`src/rtl/z80_bus_pkg.sv`:
```
// Shared definitions for the Z80-style I/O cycle sequencer: FSM states,
// transfer direction constants and a small direction helper.
package z80_bus_pkg;

    typedef enum logic [1:0] {
        ST_IDLE   = 2'd0,
        ST_SETUP  = 2'd1,
        ST_STROBE = 2'd2,
        ST_HOLD   = 2'd3
    } io_state_t;

    localparam logic IO_RD = 1'b0;
    localparam logic IO_WR = 1'b1;

    function automatic logic is_write(input logic we);
        return we == IO_WR;
    endfunction

endpackage

```
`src/rtl/rr_arbiter2.sv`:
```
// Two-way round-robin decision: when both requesters ask, the one that did
// not win last time gets the bus; a single request always wins.
module rr_arbiter2 (
    input  logic req0,
    input  logic req1,
    input  logic en,
    input  logic last_gnt,
    output logic gnt,
    output logic gnt_id
);

    // Pure combinational grant selection, only active while the sequencer is idle
    always_comb begin
        gnt    = 1'b0;
        gnt_id = 1'b0;
        if (en) begin
            if (req0 && req1) begin
                gnt    = 1'b1;
                gnt_id = ~last_gnt;
            end else if (req0) begin
                gnt    = 1'b1;
                gnt_id = 1'b0;
            end else if (req1) begin
                gnt    = 1'b1;
                gnt_id = 1'b1;
            end
        end
    end

endmodule

```
`src/rtl/io_cycle_arbiter_z80.sv`:
```
// Sequences Z80-style I/O read/write cycles (IORQ/RD/WR) towards the
// bus-monitor register file, sharing the bus between the host command port
// (requester 0) and the poll engine (requester 1). Every output is a flop.
import z80_bus_pkg::*;

module io_cycle_arbiter_z80 #(
    parameter int unsigned WAIT_STATES = 2
) (
    input  logic       clk_cpu,
    input  logic       reset_cpu,
    input  logic       req0,
    input  logic       req1,
    input  logic       we0,
    input  logic       we1,
    input  logic [7:0] adr0,
    input  logic [7:0] adr1,
    input  logic [7:0] wdat0,
    input  logic [7:0] wdat1,
    output logic       done0,
    output logic       done1,
    output logic [7:0] rdat,
    output logic [7:0] a_bus,
    output logic [7:0] d_out,
    output logic       d_oe,
    input  logic [7:0] d_in,
    output logic       io_req_n,
    output logic       rd_n,
    output logic       wr_n
);

    localparam logic [2:0] WAIT_LOAD = 3'(WAIT_STATES);

    io_state_t  state_q, state_d;
    logic [2:0] cnt_q, cnt_d;
    logic       last_gnt_q, last_gnt_d;
    logic       id_q, id_d;
    logic       we_q, we_d;
    logic [7:0] a_bus_q, a_bus_d;
    logic [7:0] d_out_q, d_out_d;
    logic       d_oe_q, d_oe_d;
    logic       io_req_n_q, io_req_n_d;
    logic       rd_n_q, rd_n_d;
    logic       wr_n_q, wr_n_d;
    logic       done0_q, done0_d;
    logic       done1_q, done1_d;
    logic [7:0] rdat_q, rdat_d;

    logic       gnt;
    logic       gnt_id;
    logic       sel_we;
    logic [7:0] sel_adr;
    logic [7:0] sel_wdat;

    rr_arbiter2 u_rr (
        .req0     (req0),
        .req1     (req1),
        .en       (state_q == ST_IDLE),
        .last_gnt (last_gnt_q),
        .gnt      (gnt),
        .gnt_id   (gnt_id)
    );

    // Next-state and next-output computation for the IDLE/SETUP/STROBE/HOLD cycle
    always_comb begin
        state_d    = state_q;
        cnt_d      = cnt_q;
        last_gnt_d = last_gnt_q;
        id_d       = id_q;
        we_d       = we_q;
        a_bus_d    = a_bus_q;
        d_out_d    = d_out_q;
        d_oe_d     = d_oe_q;
        io_req_n_d = io_req_n_q;
        rd_n_d     = rd_n_q;
        wr_n_d     = wr_n_q;
        done0_d    = 1'b0;
        done1_d    = 1'b0;
        rdat_d     = rdat_q;

        sel_we   = gnt_id ? we1   : we0;
        sel_adr  = gnt_id ? adr1  : adr0;
        sel_wdat = gnt_id ? wdat1 : wdat0;

        case (state_q)
            ST_IDLE: begin
                if (gnt) begin
                    state_d    = ST_SETUP;
                    last_gnt_d = gnt_id;
                    id_d       = gnt_id;
                    we_d       = sel_we;
                    a_bus_d    = sel_adr;
                    if (is_write(sel_we)) begin
                        d_out_d = sel_wdat;
                        d_oe_d  = 1'b1;
                    end
                end
            end
            ST_SETUP: begin
                state_d    = ST_STROBE;
                cnt_d      = WAIT_LOAD;
                io_req_n_d = 1'b0;
                rd_n_d     = is_write(we_q);
                wr_n_d     = ~is_write(we_q);
            end
            ST_STROBE: begin
                if (cnt_q == 3'd0) begin
                    state_d    = ST_HOLD;
                    io_req_n_d = 1'b1;
                    rd_n_d     = 1'b1;
                    wr_n_d     = 1'b1;
                    if (!is_write(we_q)) begin
                        rdat_d = d_in;
                    end
                    done0_d = ~id_q;
                    done1_d = id_q;
                end else begin
                    cnt_d = cnt_q - 3'd1;
                end
            end
            ST_HOLD: begin
                state_d = ST_IDLE;
                d_oe_d  = 1'b0;
            end
            default: begin
                state_d = ST_IDLE;
            end
        endcase
    end

    // State and output registers; reset releases the bus and favours requester 0
    always_ff @(posedge clk_cpu) begin
        if (reset_cpu) begin
            state_q    <= ST_IDLE;
            cnt_q      <= 3'd0;
            last_gnt_q <= 1'b1;
            id_q       <= 1'b0;
            we_q       <= IO_RD;
            a_bus_q    <= 8'h00;
            d_out_q    <= 8'h00;
            d_oe_q     <= 1'b0;
            io_req_n_q <= 1'b1;
            rd_n_q     <= 1'b1;
            wr_n_q     <= 1'b1;
            done0_q    <= 1'b0;
            done1_q    <= 1'b0;
            rdat_q     <= 8'h00;
        end else begin
            state_q    <= state_d;
            cnt_q      <= cnt_d;
            last_gnt_q <= last_gnt_d;
            id_q       <= id_d;
            we_q       <= we_d;
            a_bus_q    <= a_bus_d;
            d_out_q    <= d_out_d;
            d_oe_q     <= d_oe_d;
            io_req_n_q <= io_req_n_d;
            rd_n_q     <= rd_n_d;
            wr_n_q     <= wr_n_d;
            done0_q    <= done0_d;
            done1_q    <= done1_d;
            rdat_q     <= rdat_d;
        end
    end

    assign done0    = done0_q;
    assign done1    = done1_q;
    assign rdat     = rdat_q;
    assign a_bus    = a_bus_q;
    assign d_out    = d_out_q;
    assign d_oe     = d_oe_q;
    assign io_req_n = io_req_n_q;
    assign rd_n     = rd_n_q;
    assign wr_n     = wr_n_q;

endmodule

```
`config.mk`:
```
export PLATFORM = asap7
export DESIGN_NAME = io_cycle_arbiter_z80
export DESIGN_NICKNAME = d
export VERILOG_FILES = /design/src/rtl/z80_bus_pkg.sv /design/src/rtl/rr_arbiter2.sv /design/src/rtl/io_cycle_arbiter_z80.sv
export SDC_FILE = /design/constraint.sdc
export NUM_CORES = 1
export LEC_CHECK = 0
export BUFFER_PORTS_ARGS = -buffer_cell BUFx4_ASAP7_75t_R
export CAP_MARGIN = 20
export CORE_ASPECT_RATIO = 0.5
export CORE_MARGIN = 1.5
export CORE_UTILIZATION = 46
export CORNER = TC
export DETAILED_ROUTE_END_ITERATION = 8
export HOLD_SLACK_MARGIN = 15.0
export PLACE_DENSITY = 0.88
export RECOVER_POWER = 25
export SYNTH_ARGS = -nofsm -noshare
export SYNTH_HDL_FRONTEND = slang
export SYNTH_SLANG_ARGS = --single-unit
```
`constraint.sdc`:
```
# times in ps, capacitances in fF
create_clock -name clk_cpu -period 240 [get_ports clk_cpu]
set_clock_uncertainty 5 [all_clocks]
set_input_delay 24 -clock clk_cpu [delete_from_list [all_inputs] [get_ports clk_cpu]]
set_output_delay 24 -clock clk_cpu [all_outputs]
set_load 3 [all_outputs]
```
=== Word-level counts from Yosys, hierarchy flattened ===
Cells that the tools add are included.

* $add $sub $neg: 1
* Equal/unequal tests: 7
* Muxes and demuxes: 22
* Bitwise gates (word level): 5
* Reduce and logical (&&, ||, !) cells: 13

{| class="wikitable"
|+ Operator list
! kind !! count
|-
| $mux 8 || 2
|-
| $mux 1 || 11
|-
| $reduce_and 3->1 || 3
|-
| $ne 2x2->1 const B || 4
|-
| $pmux 1 s2 || 4
|-
| $pmux 2 s4 || 1
|-
| $reduce_and 2->1 || 4
|-
| $pmux 3 s2 || 1
|-
| $not 1->1 || 5
|-
| $eq 2x2->1 const B || 2
|-
| $mux 2 || 2
|-
| $reduce_bool 2->1 || 2
|-
| $logic_not 3->1 || 1
|-
| $mux 3 || 1
|-
| $reduce_or 3->1 || 1
|-
| $sub 3x1->3 const B || 1
|-
| $eq 2x1->1 const B || 1
|-
| $logic_not 2->1 || 1
|-
| $logic_and 1x1->1 || 1
|}

* Register bits: 38
* Bits of input ports: 46
* Output and inout bits: 30
* Logic and storage cells: 62

=== Depth between registers and ports, before layout ===
Gate-level depths: netlist of the first run.

* Depth in word-level cells: 8
* Depth in mapped cells: 6

=== Cells and area by module ===
From an unflattened synthesis of the first run, not the netlist that was laid out.

* Cells, all modules: 215
* Area total of the unflattened synthesis: 26.317 um2

{| class="wikitable"
|+ Modules (own cells, without submodules)
! module !! instances !! cells each !! area an instance (um2) !! seq. area each (um2)
|-
| io_cycle_arbiter_z80 || 1 || 212 || 26.025 || 11.081
|-
| rr_arbiter2 || 1 || 3 || 0.292 || 0.000
|}

=== Least setup slack after synthesis of the first run ===
Ideal clock, no wire load.

* Path type: reg-to-reg
* Start point: reg state_q[1]
* End point: reg d_out_q[4] (netlist: d_out[4])
* Setup time: 20.5 ps
* Arrival: 225.7 ps
* Data required time: 214.5 ps
* Slack: -11.2 ps
* Stages on the path, launching flop included: 7
* Path through: DFFHQNx1 > AND3x1 > BUFx6f > OAI21x1 > BUFx6f > AO211x2 > AND4x2

* Cells in the longest elaborated chain, start to end: 4
* Elaborated cells between the ends (all ways): 6

{| class="wikitable"
|+ RTL lines
! element !! RTL line !! text
|-
| start: declaration || io_cycle_arbiter_z80.sv:33 || <nowiki>io_state_t state_q, state_d;</nowiki>
|-
| start signal: assignment || io_cycle_arbiter_z80.sv:148 || <nowiki>state_q <= state_d;</nowiki>
|-
| $logic_not 2->1 * || io_cycle_arbiter_z80.sv:57, io_cycle_arbiter_z80.sv:84 ||
|-
| $mux 1 || rr_arbiter2.sv:16 || <nowiki>if (en) begin</nowiki>
|-
| $mux 1 || io_cycle_arbiter_z80.sv:80 || <nowiki>sel_we = gnt_id ? we1 : we0;</nowiki>
|-
| $reduce_and 3->1 (no line) || n/a ||
|-
| end signal: assignment || io_cycle_arbiter_z80.sv:154 || <nowiki>d_out_q <= d_out_d;</nowiki>
|-
| end: declaration || io_cycle_arbiter_z80.sv:39 || <nowiki>logic [7:0] d_out_q, d_out_d;</nowiki>
|}

Every way passes the cells marked *; elsewhere a longest branch is shown, timed or not.
A chain may end at the register's enable or synchronous reset.

=== Final worst setup path of the first run ===
* Start point: reg state_q[0]
* End point: reg rdat_q[5] (netlist: rdat[5])

* Cells in the longest elaborated chain, start to end: 2

{| class="wikitable"
|+ RTL lines
! element !! RTL line !! text
|-
| $eq 2x2->1 || io_cycle_arbiter_z80.sv:84 || <nowiki>case (state_q)</nowiki>
|-
| $reduce_and 3->1 (no line) || n/a ||
|-
| end signal: assignment || io_cycle_arbiter_z80.sv:161 || <nowiki>rdat_q <= rdat_d;</nowiki>
|-
| end: declaration || io_cycle_arbiter_z80.sv:46 || <nowiki>logic [7:0] rdat_q, rdat_d;</nowiki>
|}

No other way between the ends.

==> impl_metrics.json, run 1 <==
{
  "total_power_uw": 611,
  "timing.hold.ws_ps": 17.6,
  "synth_cell_types": 22,
  "yosysWarnings": 1,
  "cts_made_buffers": 5,
  "cp.arrival_ps": 272,
  "gp_congestion": 0.519,
  "place_area_um2": 36.9,
  "ys_seq_area_share_pct": 39.8,
  "synth_comb_area_leader": "compound AO/OA/AOI/OAI gates",
  "ys_ff_latch": 38,
  "clk_latency_ps": 55,
  "synth_fp_nets": 265,
  "path_class": "reg -> reg",
  "die_x_um": 14.0,
  "seqCellArea_um2": 11.1,
  "power.switching_uw": 179,
  "routedWlPerCell_um": 1.90,
  "crit_fanout": 16,
  "top_layer": "M5",
  "drc": 0,
  "drt_iter0_drc": 88,
  "p_clk_share_pct": 21.9,
  "period_share_pct": 97.1,
  "grt_usage_pct": 7.22,
  "synth-compound-area-share_pct": 29.1,
  "clockRootBuffer": "BUFx4",
  "swShare_pct": 29.3,
  "die_h_um": 8.50,
  "dp_cells": 332,
  "vias": 2492,
  "timing.fmax_ghz": 4.29,
  "area_delta_synth_final_pct": 44.8,
  "coreArea_um2": 56.2,
  "p_seq_share_pct": 38.9,
  "hold_violations": 0,
  "multi_input_area_um2": 13.9,
  "io_pins": 76,
  "synthSimpleGateAreaFrac_pct": 19.8,
  "period_minus_slack_ps": 233,
  "slew_viol_final": 0,
  "worstMarginPinSlew_ps": 88.6,
  "setup_tns_ps": 0,
  "clk_path_buf_depth": 2,
  "synth_cells": 219,
  "m4WireLength_um": 84,
  "r2r_cells": 6,
  "setup_violations": 0,
  "grt.overflow.total": 0,
  "synth_fa_ha_area_share_pct": 0,
  "drt-m2-wl_um": 240,
  "crit_path_start": "state_q[0]",
  "power_density_mw_per_mm2": 15200,
  "synth_ff_type": "DFFHQNx1",
  "clkTransAtPathRegs_ps": 22,
  "drtAntennaViolNets": 0,
  "row_count": 19,
  "syn_area_um2": 27.8,
  "async_flop_share_pct": 0,
  "m3WireLength_um": 329,
  "syn_avg_cell_area_um2": 0.127,
  "synth_xor_area_share_pct": 0,
  "start_util_pct": 49.5,
  "p_comb_share_pct": 39.2,
  "rsz0062_at_grt": "false",
  "htreeDepth": 2,
  "fin_nets": 379,
  "drive_gt1_share_pct": 58.0,
  "portBuffers": 75,
  "grt_pass1_wl_mm": 1.11,
  "leakagePower_uw": 0.0393,
  "first_global_vias": 2420,
  "max_slew_margin_pct": 72.3,
  "r2r-start": "state_q[0]",
  "worstSetupEndpoint": "rdat[5]",
  "die-area_um2": 119,
  "fillers": 253,
  "cts_num_sinks": 38,
  "ff2ff_setup_slack_ps": 7,
  "dp_hpwl_um": 527,
  "hp-class": "in -> reg",
  "reg2reg_to": "rdat[5]",
  "cts_tree": "done",
  "cp-end-kind": "flop",
  "outcome": "finished, final reports clean",
  "vdd_drop_max_v": 0.00752,
  "worst-endpoint-required_ps": 279,
  "dr.pass1.iters": 3,
  "max_cap_viol_count": 0,
  "stdcell_area_um2": 40.3,
  "grt_start_max_net_pins": 33,
  "final_cells": 371,
  "power.internal_uw": 432,
  "wl_um": 704,
  "diodes": 0,
  "start_kind": "flop",
  "vias_per_cell": 6.72
}
[layout by cell type, fill, tap and decap left out]
| cell type | instances |
|---|---|
| BUFx3 | 14 |
| AO211x2 | 8 |
| AO21x1 | 12 |
| NOR2x1 | 4 |
| AND5x1 | 1 |
| DFFHQNx1 | 38 |
| BUFx4 | 80 |
| AOI21x1 | 2 |
| OAI21x1 | 3 |
| AO221x1 | 1 |
| AND3x1 | 2 |
| AND3x2 | 1 |
| AND2x4 | 1 |
| AND2x2 | 5 |
| AND4x1 | 1 |
| BUFx6f | 5 |
| BUFx10 | 2 |
| AND4x2 | 8 |
| BUFx2 | 26 |
| NAND2x1 | 10 |
| OA211x2 | 20 |
| OR5x1 | 1 |
| INVx1 | 41 |
| OA21x2 | 23 |
| OR4x1 | 9 |
| OR3x1 | 15 |
[worst max-delay path, stage by stage (launching register included)]
cell,delay [ps]
DFFHQNx1,63
BUFx6f,25
NAND2x1,8
OR5x1,51
BUFx6f,28
NAND2x1,13
OA211x2,28
[worst min path at each step]
stage,from,to,slack (ps),depth (start not counted)
finish,reset_cpu,cnt_q[0],18,4
global route,d_in[0],rdat[0],16,3
CTS,wdat1[7],d_out[7],15,3
detailed placement,reset_cpu,cnt_q[0],44,2
global placement,reset_cpu,cnt_q[0],44,2
floorplan,reset_cpu,cnt_q[0],14,1
[area by class of cell]
type / instances / share of cell area, %
tap: 38 / 2.75
multi-input combinational: 127 / 34.5
timing repair buffer: 120 / 28.5
inverter: 41 / 4.45
sequential: 38 / 27.5
clock buffer: 7 / 2.28
[layer usage]
metal	up-vias	GRT usage [%]
M3	220	14.7
M4	52	2.79
M2	1232	14.6
M6	0	0
M1	988	-
M7	-	0
M5	0	3.06
[synth_stat cells (3+ instances only)]
cell / n / area, um^2
AO21x1: 12 / 1.05
BUFx6f: 3 / 0.437
DFFHQNx1: 38 / 11.1
OA211x2: 19 / 2.22
NAND2x1: 10 / 0.875
AND3x1: 3 / 0.262
NOR2x1: 4 / 0.350
OR3x1: 15 / 1.31
AND2x2: 6 / 0.525
AND4x2: 8 / 0.933
OAI21x1: 3 / 0.350
AO211x2: 8 / 1.87
BUFx3: 3 / 0.262
OA21x2: 22 / 2.25
OR4x1: 9 / 0.919
INVx1: 41 / 1.79
BUFx2: 9 / 0.656
[sequential cells by signal, summed over array words and instances (netlist names), 2 cells and up]
name	flops
a_bus	8
rdat	8
d_out	8
cnt_q	3
state_q	2
[stage by stage]
| stage | worst slack [ps] | utilization [%] |
|---|---|---|
| global placement | -9.77 | 65.5 |
| floorplan | -11.2 | - |
| detailed placement | -13.3 | 65.5 |
| CTS | 1.56 | 70.7 |
| finish | 6.86 | 71.7 |
| global route | 0.389 | 71.7 |
[kinds of logic (layout without fill, tap and decap cells)]
group                  count (synthesis)  after routing
flip-flops                            38             38
buffers and inverters                 56            168
AND/OR/NAND/NOR                       58             58
AO/OA/AOI/OAI                         67             69
[power groups by stage]
stage	sequential (uW)	clock (uW)	combinational, uW
after floorplan	245	0	152
after global routing	239	141	248
after global placement	246	0	220
after detailed placement	246	0	223
final	238	134	239
after CTS	238	134	234
[timing repair]
action,CTS,global route
setup endpoints to repair,16,11
cloned,0,2
hold buffers,24,2
endpoints found under the hold margin,28,2
setup buffers,2,2
gates resized for setup,1,1
pin swaps,0,1
Note: power is estimated with default switching activity, not from simulation.
==> inputs of run 2 (changes only) <==
--- a/config.mk
+++ b/config.mk
@@ -9,11 +9,11 @@
 export CAP_MARGIN = 20
 export CORE_ASPECT_RATIO = 0.5
 export CORE_MARGIN = 1.5
-export CORE_UTILIZATION = 46
+export CORE_UTILIZATION = 51
 export CORNER = TC
 export DETAILED_ROUTE_END_ITERATION = 8
 export HOLD_SLACK_MARGIN = 15.0
-export PLACE_DENSITY = 0.88
+export PLACE_DENSITY = 0.92
 export RECOVER_POWER = 25
 export SYNTH_ARGS = -nofsm -noshare
 export SYNTH_HDL_FRONTEND = slang
==> constraint.sdc (replaced) <==
# times in ps, capacitances in fF
create_clock -name clk_cpu -period 260 [get_ports clk_cpu]
set_clock_uncertainty 5 [all_clocks]
set_input_delay 26 -clock clk_cpu [delete_from_list [all_inputs] [get_ports clk_cpu]]
set_output_delay 26 -clock clk_cpu [all_outputs]
set_load 3 [all_outputs]
==> impl_metrics.json, run 2 (same netlist as run 1, synthesis figures left out) <==
{
  "slew_viol_final": 0,
  "stdcell_area_um2": 40.2,
  "clk_path_buf_depth": 2,
  "drt-m2-wl_um": 254,
  "final_cell_mix": "BUFx4, INVx1, BUFx2, DFFHQNx1, OA21x2",
  "setup_violations": 0,
  "hp-class": "in -> reg",
  "portBuffers": 75,
  "cts_tree": "done",
  "cpPeakStageDelay_ps": 76,
  "grt_pass1_wl_mm": 1.10,
  "dp_hpwl_um": 489,
  "setup_tns_ps": 0,
  "clkTransAtPathRegs_ps": 39,
  "grt.overflow.total": 0,
  "max_cap_viol_count": 0,
  "cp_top_family": "flip-flops",
  "area_delta_synth_final_pct": 44.3,
  "dp_cells": 324,
  "wl_um": 714,
  "m4WireLength_um": 75,
  "cts_made_buffers": 5,
  "drt_iter0_drc": 59,
  "vias": 2514,
  "die-area_um2": 111,
  "critPathSlowestCell": "DFFHQNx1",
  "r2r-start": "state_q[1]",
  "fillers": 227,
  "reg2reg_to": "d_out[0]",
  "dr.pass1.iters": 3,
  "path_class": "reg -> reg",
  "start_kind": "flop",
  "fin_nets": 380,
  "die_h_um": 8.23,
  "die_x_um": 13.5,
  "first_global_vias": 2367,
  "final_common_cell": "BUFx4",
  "crit_path_start": "state_q[1]",
  "coreArea_um2": 50.7,
  "crit_fanout": 9,
  "cp-end-kind": "flop",
  "ctsResizeCount": 0,
  "htreeDepth": 2,
  "gp_congestion": 0.513,
  "place_area_um2": 36.2,
  "io_pins": 76,
  "drc": 0,
  "drtAntennaViolNets": 0,
  "worstSetupEndpoint": "d_out[0]",
  "clk_latency_ps": 55,
  "routedWlPerCell_um": 1.92,
  "critPathBufInv": 1,
  "vias_per_cell": 6.78,
  "clockRootBuffer": "BUFx2",
  "m3WireLength_um": 322,
  "worst-endpoint-required_ps": 296,
  "cp.arrival_ps": 294,
  "fin_ws_ps": 2.46,
  "cts_num_sinks": 38,
  "row_count": 18,
  "start_util_pct": 55.0,
  "period_share_pct": 99.1,
  "final_cells": 371,
  "power_density_mw_per_mm2": 14300,
  "worstMarginPinSlew_ps": 118,
  "timing.fmax_ghz": 3.88,
  "grt_start_max_net_pins": 32,
  "path_depth": 5,
  "diodes": 0,
  "total_power_uw": 575,
  "grt_usage_pct": 7.68,
  "ff2ff_setup_slack_ps": 2,
  "max_slew_margin_pct": 63.2,
  "outcome": "finished, final reports clean",
  "r2r_cells": 5,
  "place_ws_ps": 5.11,
  "vdd_drop_max_v": 0.00647,
  "leakagePower_uw": 0.0387,
  "period_minus_slack_ps": 258,
  "hold_violations": 0,
  "cp_cell_sequence": "BUFx3 -> OA211x2 -> AND2x2 -> AO211x2 -> AND4x2",
  "drive_gt1_share_pct": 57.9
}
==> run 2: cell count changes in the layout (fill, tap and decap cells not counted) <==
cell | previous run | this run
AND2x4 | 1 | 0
BUFx4f | 0 | 1
BUFx24 | 0 | 1
AND2x2 | 5 | 6
BUFx2 | 26 | 41
BUFx6f | 5 | 3
AND3x1 | 2 | 3
BUFx4 | 80 | 75
BUFx3 | 14 | 8
BUFx10 | 2 | 1
AND3x2 | 1 | 0
OA21x2 | 23 | 22
==> run 2: layout make-up <==
type                            instances  area [um^2]  share of cell area (%)
Inverter                               41         1.79                    4.46
Clock buffer                            8         1.12                    2.79
Sequential cell                        38         11.1                    27.6
Timing Repair Buffer                  122         11.4                    28.4
Tap cell                               36         1.05                    2.61
Multi-Input combinational cell        126         13.7                    34.2
==> run 2: worst min-delay path by stage <==
stage	to	startpoint	cells past startpoint
finish	d_out[3]	wdat0[3]	3
global route	d_out[4]	wdat0[4]	3
CTS	rdat[0]	d_in[0]	3
detailed placement	cnt_q[0]	reset_cpu	2
global placement	cnt_q[0]	reset_cpu	2
floorplan	cnt_q[0]	reset_cpu	1
==> run 2: where the power goes <==
group / internal (uW) / switching, uW / leakage, uW
Sequential: 208 / 12.3 / 0.00850
Combinational: 117 / 95.2 / 0.0287
Clock: 80.6 / 61.6 / 0.00150
==> run 2: metal layers <==
metal / up-vias / track usage [%] / share of wire [%]
M1: 989 / - / -
M2: 1293 / 16.1 / 36
M3: 180 / 14.4 / 45
M4: 52 / 2.76 / 11
M5: 0 / 4.63 / 8.5
M6: 0 / 0 / 0
M7: - / 0 / 0
==> run 2: what timing repair did <==
action,in CTS,in global routing
endpoints found under the setup margin,0,8
hold buffers,27,9
hold endpoints to repair,31,9
setup buffers,0,2
==> run 2: worst min-delay path: stages <==
cell and delay, ps:
BUFx4 22, OR4x1 31, AND4x2 19
==> run 2: through the flow <==
step | utilization, % | hold WS (ps)
2_1_floorplan | - | 15.7
3_3_place_gp | 71.4 | 46.0
3_5_place_dp | 71.4 | 46.4
4_1_cts | 77.5 | 15.7
5_1_grt | 79.4 | 15.5
6_report | 79.4 | 18.7
==> inputs of run 3 (changes only) <==
--- a/config.mk
+++ b/config.mk
@@ -9,12 +9,16 @@
 export CAP_MARGIN = 20
 export CORE_ASPECT_RATIO = 0.5
 export CORE_MARGIN = 1.5
-export CORE_UTILIZATION = 51
+export CORE_UTILIZATION = 50
 export CORNER = TC
+export CTS_CLUSTER_DIAMETER = 5
 export DETAILED_ROUTE_END_ITERATION = 8
 export HOLD_SLACK_MARGIN = 15.0
+export MAX_ROUTING_LAYER = M5
 export PLACE_DENSITY = 0.92
 export RECOVER_POWER = 25
 export SYNTH_ARGS = -nofsm -noshare
 export SYNTH_HDL_FRONTEND = slang
+export SYNTH_HIERARCHICAL = 1
+export SYNTH_MINIMUM_KEEP_SIZE = 0
 export SYNTH_SLANG_ARGS = --single-unit
==> impl_metrics.json, run 3 <==
{
  "period_share_pct": 97.2,
  "coreArea_um2": 49.6,
  "postCtsSetupBuffers": 0,
  "synth_top_area_share_pct": 42.1,
  "drive_gt1_share_pct": 57.2,
  "outcome": "finished, final reports clean",
  "yosysTopAreaCell": "DFFHQNx1",
  "cts_tree": "done",
  "place_ws_ps": 10.5,
  "worstMarginPinSlew_ps": 69.8,
  "leakagePower_uw": 0.0373,
  "grt_pass1_wl_mm": 1.00,
  "syn_avg_cell_area_um2": 0.122,
  "routedWlPerCell_um": 1.78,
  "max_cap_viol_count": 0,
  "timing.fmax_ghz": 3.96,
  "syn_area_um2": 26.3,
  "io_pins": 76,
  "min-delay-start": "adr0[4]",
  "period_minus_slack_ps": 253,
  "htreeDepth": 2,
  "slew_viol_final": 0,
  "ff2ff_setup_slack_ps": 7,
  "synth_fp_nets": 261,
  "grt_start_max_net_pins": 31,
  "synth_cells": 215,
  "r2r_cells": 7,
  "die-area_um2": 108,
  "cp.arrival_ps": 299,
  "worst-endpoint-required_ps": 306,
  "cpPeakStageDelay_ps": 63,
  "crit_fanout": 8,
  "dp_hpwl_um": 468,
  "cp_cell_sequence": "AND2x4 -> AND3x4 -> AND2x4 -> AO21x2 -> BUFx6f -> AO21x1 -> OA211x2",
  "ys_top_cells_by_count": "INVx1, DFFHQNx1, AO21x1",
  "m4WireLength_um": 50,
  "die_x_um": 13.3,
  "first_global_vias": 2186,
  "grt.overflow.total": 0,
  "yosysWarnings": 33,
  "power_density_mw_per_mm2": 24600,
  "vias": 2186,
  "reg2reg_to": "d_out[3]",
  "dr.pass1.iters": 4,
  "vdd_drop_max_v": 0.00828,
  "max_slew_margin_pct": 78.2,
  "ys_ff_latch": 38,
  "synth_area_leaders": "DFFHQNx1, OA211x2, AO21x1",
  "synth_ff_type": "DFFHQNx1",
  "clk_path_buf_depth": 2,
  "fin_nets": 358,
  "fin_util_pct": 75.0,
  "drt-m2-wl_um": 219,
  "synth_cell_types": 25,
  "wl_um": 620,
  "drt_iter0_drc": 66,
  "vias_per_cell": 6.26,
  "clk_latency_ps": 53,
  "start_util_pct": 53.1,
  "cts_made_buffers": 5,
  "final_cell_mix": "BUFx4, INVx1, DFFHQNx1, OA211x2, AO21x1",
  "m3WireLength_um": 298,
  "whs_endpoint": "a_bus[4]",
  "yosysMostFrequentCell": "INVx1",
  "place_area_um2": 35.1,
  "start_kind": "flop",
  "path_class": "reg -> reg",
  "grt_usage_pct": 9.17,
  "row_count": 18,
  "clockRootBuffer": "BUFx2",
  "hp-class": "in -> reg",
  "whs_path_depth": 3,
  "cts_num_sinks": 38,
  "setup_violations": 0,
  "fin_ws_ps": 7.20,
  "top_layer": "M5",
  "cp-end-kind": "flop",
  "final_common_cell": "BUFx4",
  "fillers": 207,
  "portBuffers": 75,
  "hold_violations": 0,
  "clkTransAtPathRegs_ps": 37,
  "critPathSlowestCell": "DFFHQNx1",
  "drtAntennaViolNets": 0,
  "gp_congestion": 0.541,
  "area_delta_synth_final_pct": 41.4,
  "rsz0062_at_grt": "false",
  "drc": 0,
  "ys_seq_area_share_pct": 42.1,
  "async_flop_share_pct": 0,
  "r2r-start": "state_q[1]",
  "diodes": 0,
  "die_h_um": 8.13,
  "stdcell_area_um2": 37.2,
  "cpMostUsedCell": "AND2x4"
}
[run 3: changes by cell type in the layout (fill, tap and decap cells not counted), sizes merged, moves of 8 or more]
cell	change
BUF	-20
AO211	-8
AND2	+15
AO21	+15
OR3	-13
OA21	-16
OR2	+10
[run 3: critical path: cells and delay by family (launching register included)]
family | cells | cell delay [ps]
buffers and inverters | 1 | 22
flip-flops | 1 | 63
AO/OA/AOI/OAI | 3 | 84
AND/OR/NAND/NOR | 3 | 75
[run 3: routing by layer]
layer | up-vias | global-route usage, %
M4 | 57 | 2.87
M1 | 899 | -
M5 | 0 | 3.78
M2 | 1097 | 14.3
M7 | - | -
M6 | 0 | -
M3 | 133 | 13.6
[run 3: logic make-up after synthesis]
| kind of cell | Yosys count | synth area share, % |
|---|---|---|
| AO/OA/AOI/OAI | 64 | 25.8 |
| buffers and inverters | 54 | 11.9 |
| flip-flops | 38 | 42.1 |
| AND/OR/NAND/NOR | 59 | 20.2 |
[run 3: area by class of cell]
class | instances | area [um^2] | share of cell area, %
multi-input combinational | 123 | 12.4 | 33.3
clock inverter | 1 | 0.0729 | 0.196
tap | 36 | 1.05 | 2.82
inverter | 41 | 1.82 | 4.90
clock buffer | 7 | 0.773 | 2.08
timing repair buffer | 103 | 10.0 | 26.9
sequential | 38 | 11.1 | 29.8
[run 3: metrics by stage]
step                      instances  hold WS, ps  setup TNS (ps)  total power (uW)
after CTS                       342         15.4               0               915
after global routing            349         15.3               0               946
final                           349         18.5               0               916
after floorplan                 215         40.4           -84.7               675
after global placement          323         48.5               0               798
after detailed placement        323         48.6               0               806
[run 3: how the worst max path moves through the flow]
| stage | startpoint | end | slack (ps) |
|---|---|---|---|
| floorplan | state_q[0] | d_out[0] | -11 |
| global placement | state_q[1] | d_out[6] | 16 |
| detailed placement | state_q[1] | d_out[6] | 11 |
| CTS | state_q[1] | d_out[6] | 3 |
| global route | state_q[1] | d_out[5] | 3 |
| finish | state_q[1] | d_out[3] | 7 |
[run 3: repair_timing]
action | 4_1_cts | 5_1_grt
gates resized for setup | 0 | 1
hold buffers | 11 | 7
setup endpoints to repair | 0 | 8
hold endpoints to repair | 14 | 7
[run 3: report_power, final]
group          total (uW)  switching (uW)  internal [uW]
registers             305            26.0            279
clock network         111            58.0           53.3
logic                 499             229            270
